<file path="src/rtl/reg_bank_pkg.sv">
// Shared definitions for the control/status register bank and its upstream api block.
package reg_bank_pkg;

    localparam logic [3:0] REG_EV_ACK   = 4'd0;
    localparam logic [3:0] REG_EV       = 4'd1;
    localparam logic [3:0] REG_IRQ_MASK = 4'd2;
    localparam logic [3:0] REG_CFG_BASE = 4'd4;

    typedef enum logic [1:0] {IDLE, ASSERT, HOLDOFF} irq_state_t;

endpackage

</file>
<file path="src/rtl/reg_bank_if.sv">
// Register-write stream from api into reg_bank, plus the event/irq return path.
interface reg_bank_if;

    logic [31:0] wr_reg;
    logic [3:0]  wr_reg_addr;
    logic        wr_reg_changed;
    logic [31:0] ev_reg;
    logic        irq_req;

    modport master (
        output wr_reg, wr_reg_addr, wr_reg_changed,
        input  ev_reg, irq_req
    );

    modport slave (
        input  wr_reg, wr_reg_addr, wr_reg_changed,
        output ev_reg, irq_req
    );

endinterface

</file>
<file path="src/rtl/toggle_detect.sv">
// Turns a level-toggle handshake into a one-cycle strobe per toggle.
module toggle_detect (
    input  logic clk,
    input  logic reset,
    input  logic tog,
    output logic stb
);

    logic tog_q;

    // Tracking the live level through reset means a toggle left high across reset is not a write.
    always_ff @(posedge clk) begin
        tog_q <= tog;
    end

    assign stb = (tog ^ tog_q) & ~reset;

endmodule

</file>
<file path="src/rtl/reg_bank.sv">
// Control/status register bank: IRQ mask, config registers, sticky events and IRQ hold-off.
module reg_bank #(
    parameter int unsigned NUM_CFG = 8,
    parameter int unsigned HOLDOFF = 64
) (
    input  logic                   clk,
    input  logic                   reset,
    reg_bank_if.slave              bus,
    input  logic [31:0]            events,
    output logic [31:0]            irq_mask,
    output logic [NUM_CFG*32-1:0]  cfg,
    output logic [NUM_CFG-1:0]     cfg_stb
);

    import reg_bank_pkg::*;

    localparam int unsigned    CntW    = $clog2(HOLDOFF + 1);
    localparam logic [CntW-1:0] CntLoad = CntW'(HOLDOFF - 1);

    logic                      wr_stb;
    logic                      ack_wr;
    logic                      mask_wr;
    logic                      masked;
    logic [31:0]               clr;
    logic [NUM_CFG-1:0]        cfg_hit;
    logic [31:0]               pending_q;
    logic [31:0]               irq_mask_q;
    logic [NUM_CFG-1:0][31:0]  cfg_q;
    logic [NUM_CFG-1:0]        cfg_stb_q;
    irq_state_t                state_q;
    logic [CntW-1:0]           cnt_q;
    logic                      irq_q;

    toggle_detect u_toggle_detect (
        .clk   (clk),
        .reset (reset),
        .tog   (bus.wr_reg_changed),
        .stb   (wr_stb)
    );

    assign ack_wr  = wr_stb && (bus.wr_reg_addr == REG_EV_ACK);
    assign mask_wr = wr_stb && (bus.wr_reg_addr == REG_IRQ_MASK);
    assign clr     = ack_wr ? bus.wr_reg : 32'h0;
    assign masked  = |(pending_q & irq_mask_q);

    always_comb begin
        cfg_hit = '0;
        for (int k = 0; k < NUM_CFG; k++) begin
            if (wr_stb && (bus.wr_reg_addr == REG_CFG_BASE + 4'(k))) begin
                cfg_hit[k] = 1'b1;
            end
        end
    end

    always_ff @(posedge clk) begin
        if (reset) begin
            pending_q  <= '0;
            irq_mask_q <= '0;
            cfg_q      <= '0;
            cfg_stb_q  <= '0;
            state_q    <= reg_bank_pkg::IDLE;
            cnt_q      <= '0;
            irq_q      <= 1'b0;
        end else begin
            // Set wins over clear on the same bit.
            pending_q <= (pending_q & ~clr) | events;
            if (mask_wr) begin
                irq_mask_q <= bus.wr_reg;
            end
            for (int k = 0; k < NUM_CFG; k++) begin
                if (cfg_hit[k]) begin
                    cfg_q[k] <= bus.wr_reg;
                end
            end
            cfg_stb_q <= cfg_hit;

            unique case (state_q)
                reg_bank_pkg::IDLE: begin
                    if (masked) begin
                        state_q <= reg_bank_pkg::ASSERT;
                        irq_q   <= 1'b1;
                    end
                end
                reg_bank_pkg::ASSERT: begin
                    if (ack_wr) begin
                        state_q <= reg_bank_pkg::HOLDOFF;
                        cnt_q   <= CntLoad;
                        irq_q   <= 1'b0;
                    end else if (!masked) begin
                        state_q <= reg_bank_pkg::IDLE;
                        irq_q   <= 1'b0;
                    end
                end
                reg_bank_pkg::HOLDOFF: begin
                    if (ack_wr) begin
                        cnt_q <= CntLoad;
                    end else if (cnt_q == '0) begin
                        state_q <= reg_bank_pkg::IDLE;
                    end else begin
                        cnt_q <= cnt_q - CntW'(1);
                    end
                end
                default: begin
                    state_q <= reg_bank_pkg::IDLE;
                    irq_q   <= 1'b0;
                end
            endcase
        end
    end

    assign bus.ev_reg  = pending_q;
    assign bus.irq_req = irq_q;
    assign irq_mask    = irq_mask_q;
    assign cfg         = cfg_q;
    assign cfg_stb     = cfg_stb_q;

endmodule

</file>
<file path="src/flat_wrapper.sv">
// flat-port wrapper written by rule: the top's interface ports become plain ports
module reg_bank_flat import reg_bank_pkg::*;
#(
    parameter int unsigned NUM_CFG = 8,
    parameter int unsigned HOLDOFF = 64
)
  (clk, reset, events, irq_mask, cfg, cfg_stb, bus_wr_reg, bus_wr_reg_addr, bus_wr_reg_changed, bus_ev_reg, bus_irq_req);
  reg_bank_if bus_i ();
  input  logic clk;
  input  logic reset;
  input  logic [31:0] events;
  output logic [31:0] irq_mask;
  output logic [NUM_CFG*32-1:0] cfg;
  output logic [NUM_CFG-1:0] cfg_stb;
  input wire logic [$bits(bus_i.wr_reg)-1:0] bus_wr_reg;
  input wire logic [$bits(bus_i.wr_reg_addr)-1:0] bus_wr_reg_addr;
  input wire logic [$bits(bus_i.wr_reg_changed)-1:0] bus_wr_reg_changed;
  output wire logic [$bits(bus_i.ev_reg)-1:0] bus_ev_reg;
  output wire logic [$bits(bus_i.irq_req)-1:0] bus_irq_req;
  assign bus_i.wr_reg = bus_wr_reg;
  assign bus_i.wr_reg_addr = bus_wr_reg_addr;
  assign bus_i.wr_reg_changed = bus_wr_reg_changed;
  assign bus_ev_reg = bus_i.ev_reg;
  assign bus_irq_req = bus_i.irq_req;
  reg_bank #(.NUM_CFG(NUM_CFG), .HOLDOFF(HOLDOFF)) u_core (.clk(clk), .reset(reset), .bus(bus_i), .events(events), .irq_mask(irq_mask), .cfg(cfg), .cfg_stb(cfg_stb));
endmodule
</file>
<file path="config.mk">
export PLATFORM = ihp-sg13g2
export DESIGN_NAME = reg_bank_flat
export DESIGN_NICKNAME = d
export VERILOG_FILES = /design/src/rtl/reg_bank_pkg.sv /design/src/rtl/reg_bank_if.sv /design/src/rtl/toggle_detect.sv /design/src/rtl/reg_bank.sv /design/src/flat_wrapper.sv
export SDC_FILE = /design/constraint.sdc
export NUM_CORES = 1
export LEC_CHECK = 0
export ABC_AREA = 1
export BUFFER_PORTS_ARGS = -buffer_cell sg13g2_buf_2
export CAP_MARGIN = 20
export CORE_ASPECT_RATIO = 1.4
export CORE_MARGIN = 22
export CORE_UTILIZATION = 53
export CTS_CLUSTER_DIAMETER = 100
export DETAILED_ROUTE_END_ITERATION = 12
export PLACE_DENSITY = 0.89
export SLEW_MARGIN = 20
export SYNTH_ARGS = -nofsm -noshare
export SYNTH_HDL_FRONTEND = slang
export SYNTH_SLANG_ARGS = --single-unit
</file>
<file path="constraint.sdc">
create_clock -name clk -period 1.5 [get_ports clk]
set_input_delay 0.3 -clock clk [delete_from_list [all_inputs] [get_ports clk]]
set_output_delay 0.3 -clock clk [all_outputs]
set_load 0.01 [all_outputs]
</file>
**Word-level counts from Yosys, hierarchy flattened**

Cells that the tools add are included.

- Input bits: 71
- Output and inout port bits: 329
- Word-level logic and storage cells: 82
- Register bits after elaboration: 339

- Add/subtract/negate cells: 1
- Mux-type cells: 23
- Bitwise logic cells: 8
- Equality and inequality tests: 17
- Reductions and logical operators: 18

Operator list:

| kind | number |
|---|---|
| $and 32x32->32 | 2 |
| $mux 32 | 1 |
| $not 32->32 | 1 |
| $or 32x32->32 | 1 |
| $reduce_or 32->1 | 1 |
| $mux 7 | 3 |
| $eq 4x3->1 const B | 4 |
| $eq 4x4->1 const B | 4 |
| $pmux 7 s2 | 1 |
| $mux 1 | 11 |
| $logic_and 1x1->1 | 10 |
| $mux 2 | 5 |
| $logic_not 7->1 | 1 |
| $sub 7x1->7 const B | 1 |
| $ne 2x1->1 const B | 3 |
| $ne 3x2->1 const B | 2 |
| $pmux 2 s3 | 1 |
| $reduce_and 3->1 | 2 |
| $eq 4x2->1 const B | 1 |
| $logic_not 4->1 | 1 |
| $reduce_and 4->1 | 1 |
| $pmux 1 s3 | 1 |
| $eq 2x1->1 const B | 1 |
| $eq 2x2->1 const B | 1 |
| other kinds (6) | 7 |

**Longest topological paths before layout**

Gate-level depths: netlist of run 1.

- Depth after elaboration: 7
- Mapped depth: 11
- Depth with buffers taken out: 11

**Cells and area by module**

A second synthesis of run 1 with hierarchy kept.

- Cells, all modules: 1620
- Area, all modules: 26631.8 um^2

Modules (own cells, without submodules):

| module | seq. area each (um^2) | times used | cells each | area each (um^2) |
|---|---|---|---|---|
| reg_bank | 16558.2 | 1 | 1613 | 26528.3 |
| toggle_detect | 49.0 | 1 | 7 | 103.4 |

**Least setup slack after synthesis of run 1**

Ideal clock, no wire load.

- Path kind: input to register
- Start: in bus_wr_reg_changed
- End: reg u_core.cfg_q (netlist bit u_core.cfg[110])
- Required time: 1.376 ns
- Setup time: 0.124 ns
- Buffers on the path: 2
- Stages: 9
- Arrival time: 1.043 ns
- Path slack: 0.334 ns
- Path through: or2_1 -> nand3_1 -> inv_2 -> nand3_1 -> inv_1 -> buf_4 -> buf_4 -> o21ai_1 -> a21oi_1

- Longest elaborated chain between the ends: 4

RTL lines:

| what | line | text |
|---|---|---|
| start: declaration | flat_wrapper.sv:17 | `input wire logic [$bits(bus_i.wr_reg_changed)-1:0] bus_wr_reg_changed;` |
| $xor 1x1->1 | toggle_detect.sv:16 | `assign stb = (tog ^ tog_q) & ~reset;` |
| $and 1x1->1 | toggle_detect.sv:16 |  |
| $logic_and 1x1->1 | reg_bank.sv:49 | `if (wr_stb && (bus.wr_reg_addr == REG_CFG_BASE + 4'(k))) begin` |
| $mux 1 | reg_bank.sv:49 |  |
| end signal: indexed assignment | reg_bank.sv:72 | `cfg_q[k] <= bus.wr_reg;` |
| end: declaration | reg_bank.sv:28 | `logic [NUM_CFG-1:0][31:0] cfg_q;` |

Every way passes these cells.
A chain may end at the register's enable or synchronous reset.

**Worst setup path in the final report of run 1**

- Start: reg u_core.u_toggle_detect.tog_q
- End: reg u_core.pending_q[8], in the netlist u_core.bus.ev_reg[8]

- Longest elaborated chain between the ends: 7

RTL lines:

| what | line | text |
|---|---|---|
| start: declaration | toggle_detect.sv:9 | `logic tog_q;` |
| start signal: assignment | toggle_detect.sv:13 | `tog_q <= tog;` |
| $xor 1x1->1 | toggle_detect.sv:16 |  |
| $and 1x1->1 | toggle_detect.sv:16 |  |
| $logic_and 1x1->1 | reg_bank.sv:41 | `assign ack_wr = wr_stb && (bus.wr_reg_addr == REG_EV_ACK);` |
| $mux 32 | reg_bank.sv:43 | `assign clr = ack_wr ? bus.wr_reg : 32'h0;` |
| $not 32->32 | reg_bank.sv:66 | `pending_q <= (pending_q & ~clr) \| events;` |
| $and 32x32->32 | reg_bank.sv:66 |  |
| $or 32x32->32 | reg_bank.sv:66 |  |
| end signal: assignment | reg_bank.sv:66 |  |
| end: declaration | reg_bank.sv:26 | `logic [31:0] pending_q;` |

Every way passes these cells.

==> results.txt, run 1 <==
The number of hold violations in the final report is 0, and the count of state elements after synthesis is 339. Max-cap violations in this run came to 0. Of all nets on the critical path, the largest fanout is 8. The die is 228 um wide. The final net count came out at 2,332.

For the estimated wirelength of the detail-placed design, the log shows 55,900 um. In the layout the commonest cells are buf_2 (441), dfrbpq_1 (339), tiehi (339). The tree built by TritonCTS fans out to 339 sinks. The filler cell count in the final layout was 1,818; the share of layout cells above drive strength 1 was 24.2%.

Vias per cell: 5.97. The detail route stage leaves a number of antenna-violating nets equal to 0. Setup repair after global routing left no endpoint under its margin.

At the later pin of the worst-skew pair, clock insertion delay measures 0.32 ns. For the setup violation total in the final timing report, the log shows 0. The sum of routed wire length over all layers came out at 72,500 um. Total number of yosys warnings: 1. The required arrival time at the worst endpoint is 1.70 ns, and the number of vias after detailed routing is 13,500.

For the maximum number of pins on one net before global-route repair, the log shows 9. The synthesized design spends more area on one cell type than any other, namely dfrbpq_1. Port buffering added 399 buffers. Of the synthesized area, sequential elements account for 65.9%. Type of origin of the critical path: a flip-flop. In this run, the number of DRC markers left after iteration 0 of detailed routing was 1,122. The maximum level of the CTS H-tree came out at 3. The commonest register cell after synthesis was dfrbpq_1. The run gives 0.0101 ns as the clock skew after layout.

After clock tree synthesis, the flow added hold-fix buffers numbering 0. The leakage dissipation was 1.07 uW; the total negative slack for setup checks was 0 ns. The per-cell routed wire length is 32.0 um. The initial core utilization was 53.3%; the number of distinct standard cells referenced by the synthesized netlist was 22. IR analysis of the VDD net gives a maximum drop of 16.8 mV. Number of diodes added for antenna fixing: 0. Netlist area before placement: 0.0252 mm^2. Derived from the worst setup path, the maximum achievable clock frequency is 713 MHz. The number of antenna violations at the first check in global routing is 0, and the gate count after technology mapping is 1,338. The total power density per cell area was 606 mW/mm^2. In this run, CTS created clock tree buffers numbering 52. The portion of synthesized cell area occupied by the leading cell type came out at 65.9%. The run finished with clean final reports. The number of well taps is 0, and the worst slew margin relative to its limit is 86.6%. Element type at the critical path end: a flip-flop. TritonCTS built the clock tree. Number of flip-flops in the largest register: 256.

The class of the most critical setup path is flip-flop to flip-flop. The logs give 5 for the number of iterations in the first detailed-routing pass and 0 for the final count of pins violating max slew. The run gives 104,000 um as the first-pass GRT wire length.

The deepest clock path buffer count was 3. After clock tree synthesis, the clock-pin slew on the worst setup and hold paths is 0.03 ns. The mean instance size in the synthesized netlist came out at 18.8 um^2. The logs give 0 for the count of unresolved DRC violations after routing and 400 for the total I/O pin count. Relative to the synthesized area, the layout overhead comes to 39.2%. The most common cell after layout, fill and taps aside is buf_2.

The logs give 21,300 uW for the total power and 1.60 ns for the critical path data arrival time. The number of max-fanout violations in the final report was 0; the global-route congestion overflow total was 0. Row generation in the floorplan step produced 68 rows. The global-route usage over all layers came out at 13.5%. Once the clock tree was built, the resizer swapped 0 gates to a different size. Once the clock tree was built, the setup fixing pass inserted 0 buffers. The chip height is 302 um.

The time the final worst path needs with I/O delays and setup was 1.40 ns; the slew of the pin with the lowest slew margin was 0.336 ns. Global placer's final weighted congestion: 0.582. The cell sitting at the root of the clock tree is a buf_8.

By area the synthesized netlist is led by dfrbpq_1 (66%), a21oi_1 (12%), o21ai_1 (12%). Type of the tightest min-delay check: input port to flip-flop. The number of global-route vias before repair is 12,900.

The full die area is 0.0689 mm^2. The worst path uses 93.5% of the clock period. The core region is 0.0473 mm^2.
==> through the flow <==
| stage | util [%] | worst slack, ns | cell area [um^2] | cells | hold slack, ns |
|---|---|---|---|---|---|
| final | 74.2 | 0.0981 | 35100 | 2265 | 0.0871 |
| after global routing | 74.2 | 0.0136 | 35100 | 2265 | 0.0384 |
| after CTS | 74.2 | 0.118 | 35100 | 2265 | 0.0641 |
| after detailed placement | 69.1 | -0.0141 | 32600 | 2207 | 0.276 |
| after global placement | 69.0 | 0.0165 | 32600 | 2203 | 0.265 |
| after floorplan | - | 0.334 | 27600 | 1676 | 0.254 |
==> where the power goes <==
group | internal, uW | switching [uW]
logic | 293 | 604
registers | 12500 | 88.8
clock network | 5160 | 2660
==> metal layers <==
metal / part of all wire, % / up-vias / routed length (um) / global-route usage (%)
Metal1: - / 6372 / - / -
Metal2: 51 / 6413 / 37300 / 35.4
Metal3: 41 / 730 / 29900 / 19.3
Metal4: 7.3 / 7 / 5300 / 1.24
Metal5: 0.036 / - / 26 / 0
==> critical path, cell delays in order (launching register included) <==
cell	delay, ns
dfrbpq_1	0.19
or2_1	0.09
nand3_1	0.12
buf_1	0.12
nor3_2	0.17
inv_2	0.15
buf_1	0.19
o21ai_1	0.16
a21oi_1	0.08
==> area by class of cell <==
class                           count  area, um^2  share of cell area, %
Sequential cell                   339       16600                   47.3
Tie cell                          339        2460                   7.01
Timing Repair Buffer              635        6030                   17.2
Inverter                          116         635                   1.81
Multi-Input combinational cell    778        6910                   19.7
Clock buffer                       58        2430                   6.94
==> final timing paths <==
check | startpoint | slack (ns) | cells past startpoint | to
min reg2reg | u_core.cnt_q[6] | 0.28 | 2 | u_core.cnt_q[6]
max | u_core.u_toggle_detect.tog_q | 0.1 | 8 | u_core.bus.ev_reg[8]
min | bus_wr_reg_changed | 0.09 | 1 | u_core.u_toggle_detect.tog_q
max reg2reg | u_core.u_toggle_detect.tog_q | 0.1 | 8 | u_core.bus.ev_reg[8]
==> cells in the mapped netlist (2+ instances only) <==
cell      instances
buf_8             4
a21oi_1         326
buf_1            41
nor2_1           24
inv_1           114
buf_2            39
nand3_1          11
nor2b_1           6
nand2_2           2
o21ai_1         323
nor3_2            2
inv_2             2
nand2_1          78
buf_4            20
dfrbpq_1        339
==> cells by family after synthesis <==
kind of cell,count (synthesis),synth area share (%)
AND/OR/NAND/NOR,126,3.87
other,1,0.0288
XOR/XNOR,2,0.115
flip-flops,339,65.9
buffers and inverters,220,6.63
AO/OA/AOI/OAI,650,23.4
Note: power is estimated with default switching activity, not from simulation.
==> run 2: changes to the inputs <==
RECOVER_POWER = 25   (was unset)
==> run 2 against run 1 <==
Net effect: combinational power fell by 2%; clock power is essentially flat; clock skew about the same.
==> results.txt, run 2 (synthesized netlist as in run 1, its figures left out) <==
The tools report the hold buffer count at cts as 0. Entering global routing, the biggest net connects 9 pins. The setup violation total in the final timing report was 0; the setup slack at placement was -0.0141 ns. The number of max-fanout violations in the final report was 0. The worst setup slack after layout was 0.0892 ns. The worst setup path is launched from a flip-flop. The maximum level of the CTS H-tree is 3. Dividing total power by cell area gives a power density of 611 mW/mm^2. For this block, the initial DRC count from the detailed router was 1,141. Buffers added to address setup during post-CTS repair amount to 0.

Once placement finished, the instance area stood at 0.0326 mm^2. The tools report the remaining antenna violation count after routing as 0. The leakage dissipation was 1.06 uW; the vias per cell was 5.97. The number of diodes added for antenna fixing was 0; the clock latency of the later-clocked register in the worst-skew pair was 0.32 ns.

Pin placement for this block handled 400 I/O pins. The global placer's final weighted congestion is 0.582. Clock tree synthesis inserted a total of 52 buffers. Counting along the longest clock path gives a buffer depth of 3. Number of buffer cells added on primary ports: 399.

The sum of routed wire length over all layers was 72,500 um. Headroom to the max-slew limit came out at 86.7%. The ratio of final minimum period to clock period was 94.1%.

The floorplan step set the die height to 302 um. During tapcell insertion the tool placed 0 well taps. The floorplan step defined a die boundary enclosing 0.0689 mm^2. The initial core utilization was 53.3%; the estimated wirelength of the detail-placed design was 55,900 um. The time the final worst path needs with I/O delays and setup works out to 1.41 ns. Timing would allow up to 709 MHz.

Global routing used 13.5% of the available tracks across all layers. The post-CTS resize count was 0. Fill cells in the final layout number 1,926. Type of the tightest min-delay check: input port to flip-flop.

The floorplan step defined a core boundary enclosing 0.0473 mm^2. The first global-routing pass estimated 104,000 um of wire. Hold is met by 0.0996 ns. The run finished with clean final reports. Summing all non-filler instances in the final layout gives an area of 0.0348 mm^2. The required arrival time at the worst endpoint is 1.70 ns, and the width of the die is 228 um. Along the worst path, the maximum fanout reaches 8. After clock tree synthesis, the clock-pin slew on the worst setup and hold paths is 0.03 ns.

After detailed routing, the number of remaining DRC violations is 0. Across the routed clock network, the largest skew measured is 0.0105 ns. The number of violations of the max-capacitance limit was 0.

The number of global-route vias before repair was 12,900. The number of flip-flops in the largest register was 256. The critical path data arrival time was 1.61 ns. The worst setup path is of the flip-flop to flip-flop kind. The worst vdd rail ir drop is 16.7 mV.

The share of layout cells above drive strength 1 was 16.8%. The logs give 5 for the number of iterations in the first detailed-routing pass and 13,500 for the number of vias after detailed routing. In the layout the commonest cells are dfrbpq_1 (339), tiehi (339), a21oi_1 (326). The tools report the clock root buffer as buf_8. Setup repair after global routing left no endpoint under its margin.

The slew of the pin with the lowest slew margin is 0.332 ns, and the global-route congestion overflow total is 0. For the number of hold violations in the final report, the log shows 0. The worst setup path is captured at a flip-flop. The final count of pins violating max slew was 0; the number of antenna violations at the first check in global routing was 0. The number of core rows is 68. The final net count was 2,332; the post-synthesis to final-layout area growth was 38.0%.

The total clock sinks is 339, and the total power is 21,300 uW. TritonCTS built the clock tree. Dividing the detail-routed wire length by the instance count gives 32.0 um. Once layout is complete, the utilization of the core stands at 73.6%.
run 2: cell count changes in the layout (fill, tap and decap cells not counted):
| cell | delta |
|---|---|
| buf_1 | +167 |
| buf_2 | -167 |
run 2: layer usage:
metal | wire length, um | part of all wire, % | GRT usage, % | up-vias
Metal1 | - | - | - | 6361
Metal2 | 37000 | 51 | 35.4 | 6407
Metal3 | 30100 | 41 | 19.3 | 741
Metal4 | 5430 | 7.5 | 1.24 | 10
Metal5 | 68 | 0.094 | 0 | -
run 2: through the flow:
stage	instances	TNS, ns
6_report	2265	0
4_1_cts	2265	0
2_1_floorplan	1676	0
3_3_place_gp	2203	0
5_1_grt	2265	0
3_5_place_dp	2207	-0.0372
run 2: worst max-delay path, cell delays in order (launching register included):
cell and delay [ns]:
dfrbpq_1 0.19, or2_1 0.09, nand3_1 0.12, buf_1 0.12, nor3_2 0.17, inv_2 0.15
buf_1 0.19, o21ai_1 0.16, a21oi_1 0.09
run 2: power by group:
group / switching, uW / internal [uW]
registers: 88.3 / 12500
logic: 603 / 281
clock network: 2660 / 5160
run 2: final timing paths:
path,cells past startpoint,from,to,slack (ns)
setup / recovery,8,u_core.u_toggle_detect.tog_q,u_core.bus.ev_reg[10],0.09
hold / removal,1,bus_wr_reg_changed,u_core.u_toggle_detect.tog_q,0.1
hold reg to reg,2,u_core.cnt_q[6],u_core.cnt_q[6],0.28
setup reg to reg,8,u_core.u_toggle_detect.tog_q,u_core.bus.ev_reg[10],0.09
run 2: cell type report:
class | count | area (um^2) | area share [%]
sequential | 339 | 16600 | 47.8
multi-input combinational | 778 | 6910 | 19.9
timing repair buffer | 635 | 5730 | 16.5
tie | 339 | 2460 | 7.08
clock buffer | 58 | 2430 | 7.00
inverter | 116 | 635 | 1.83
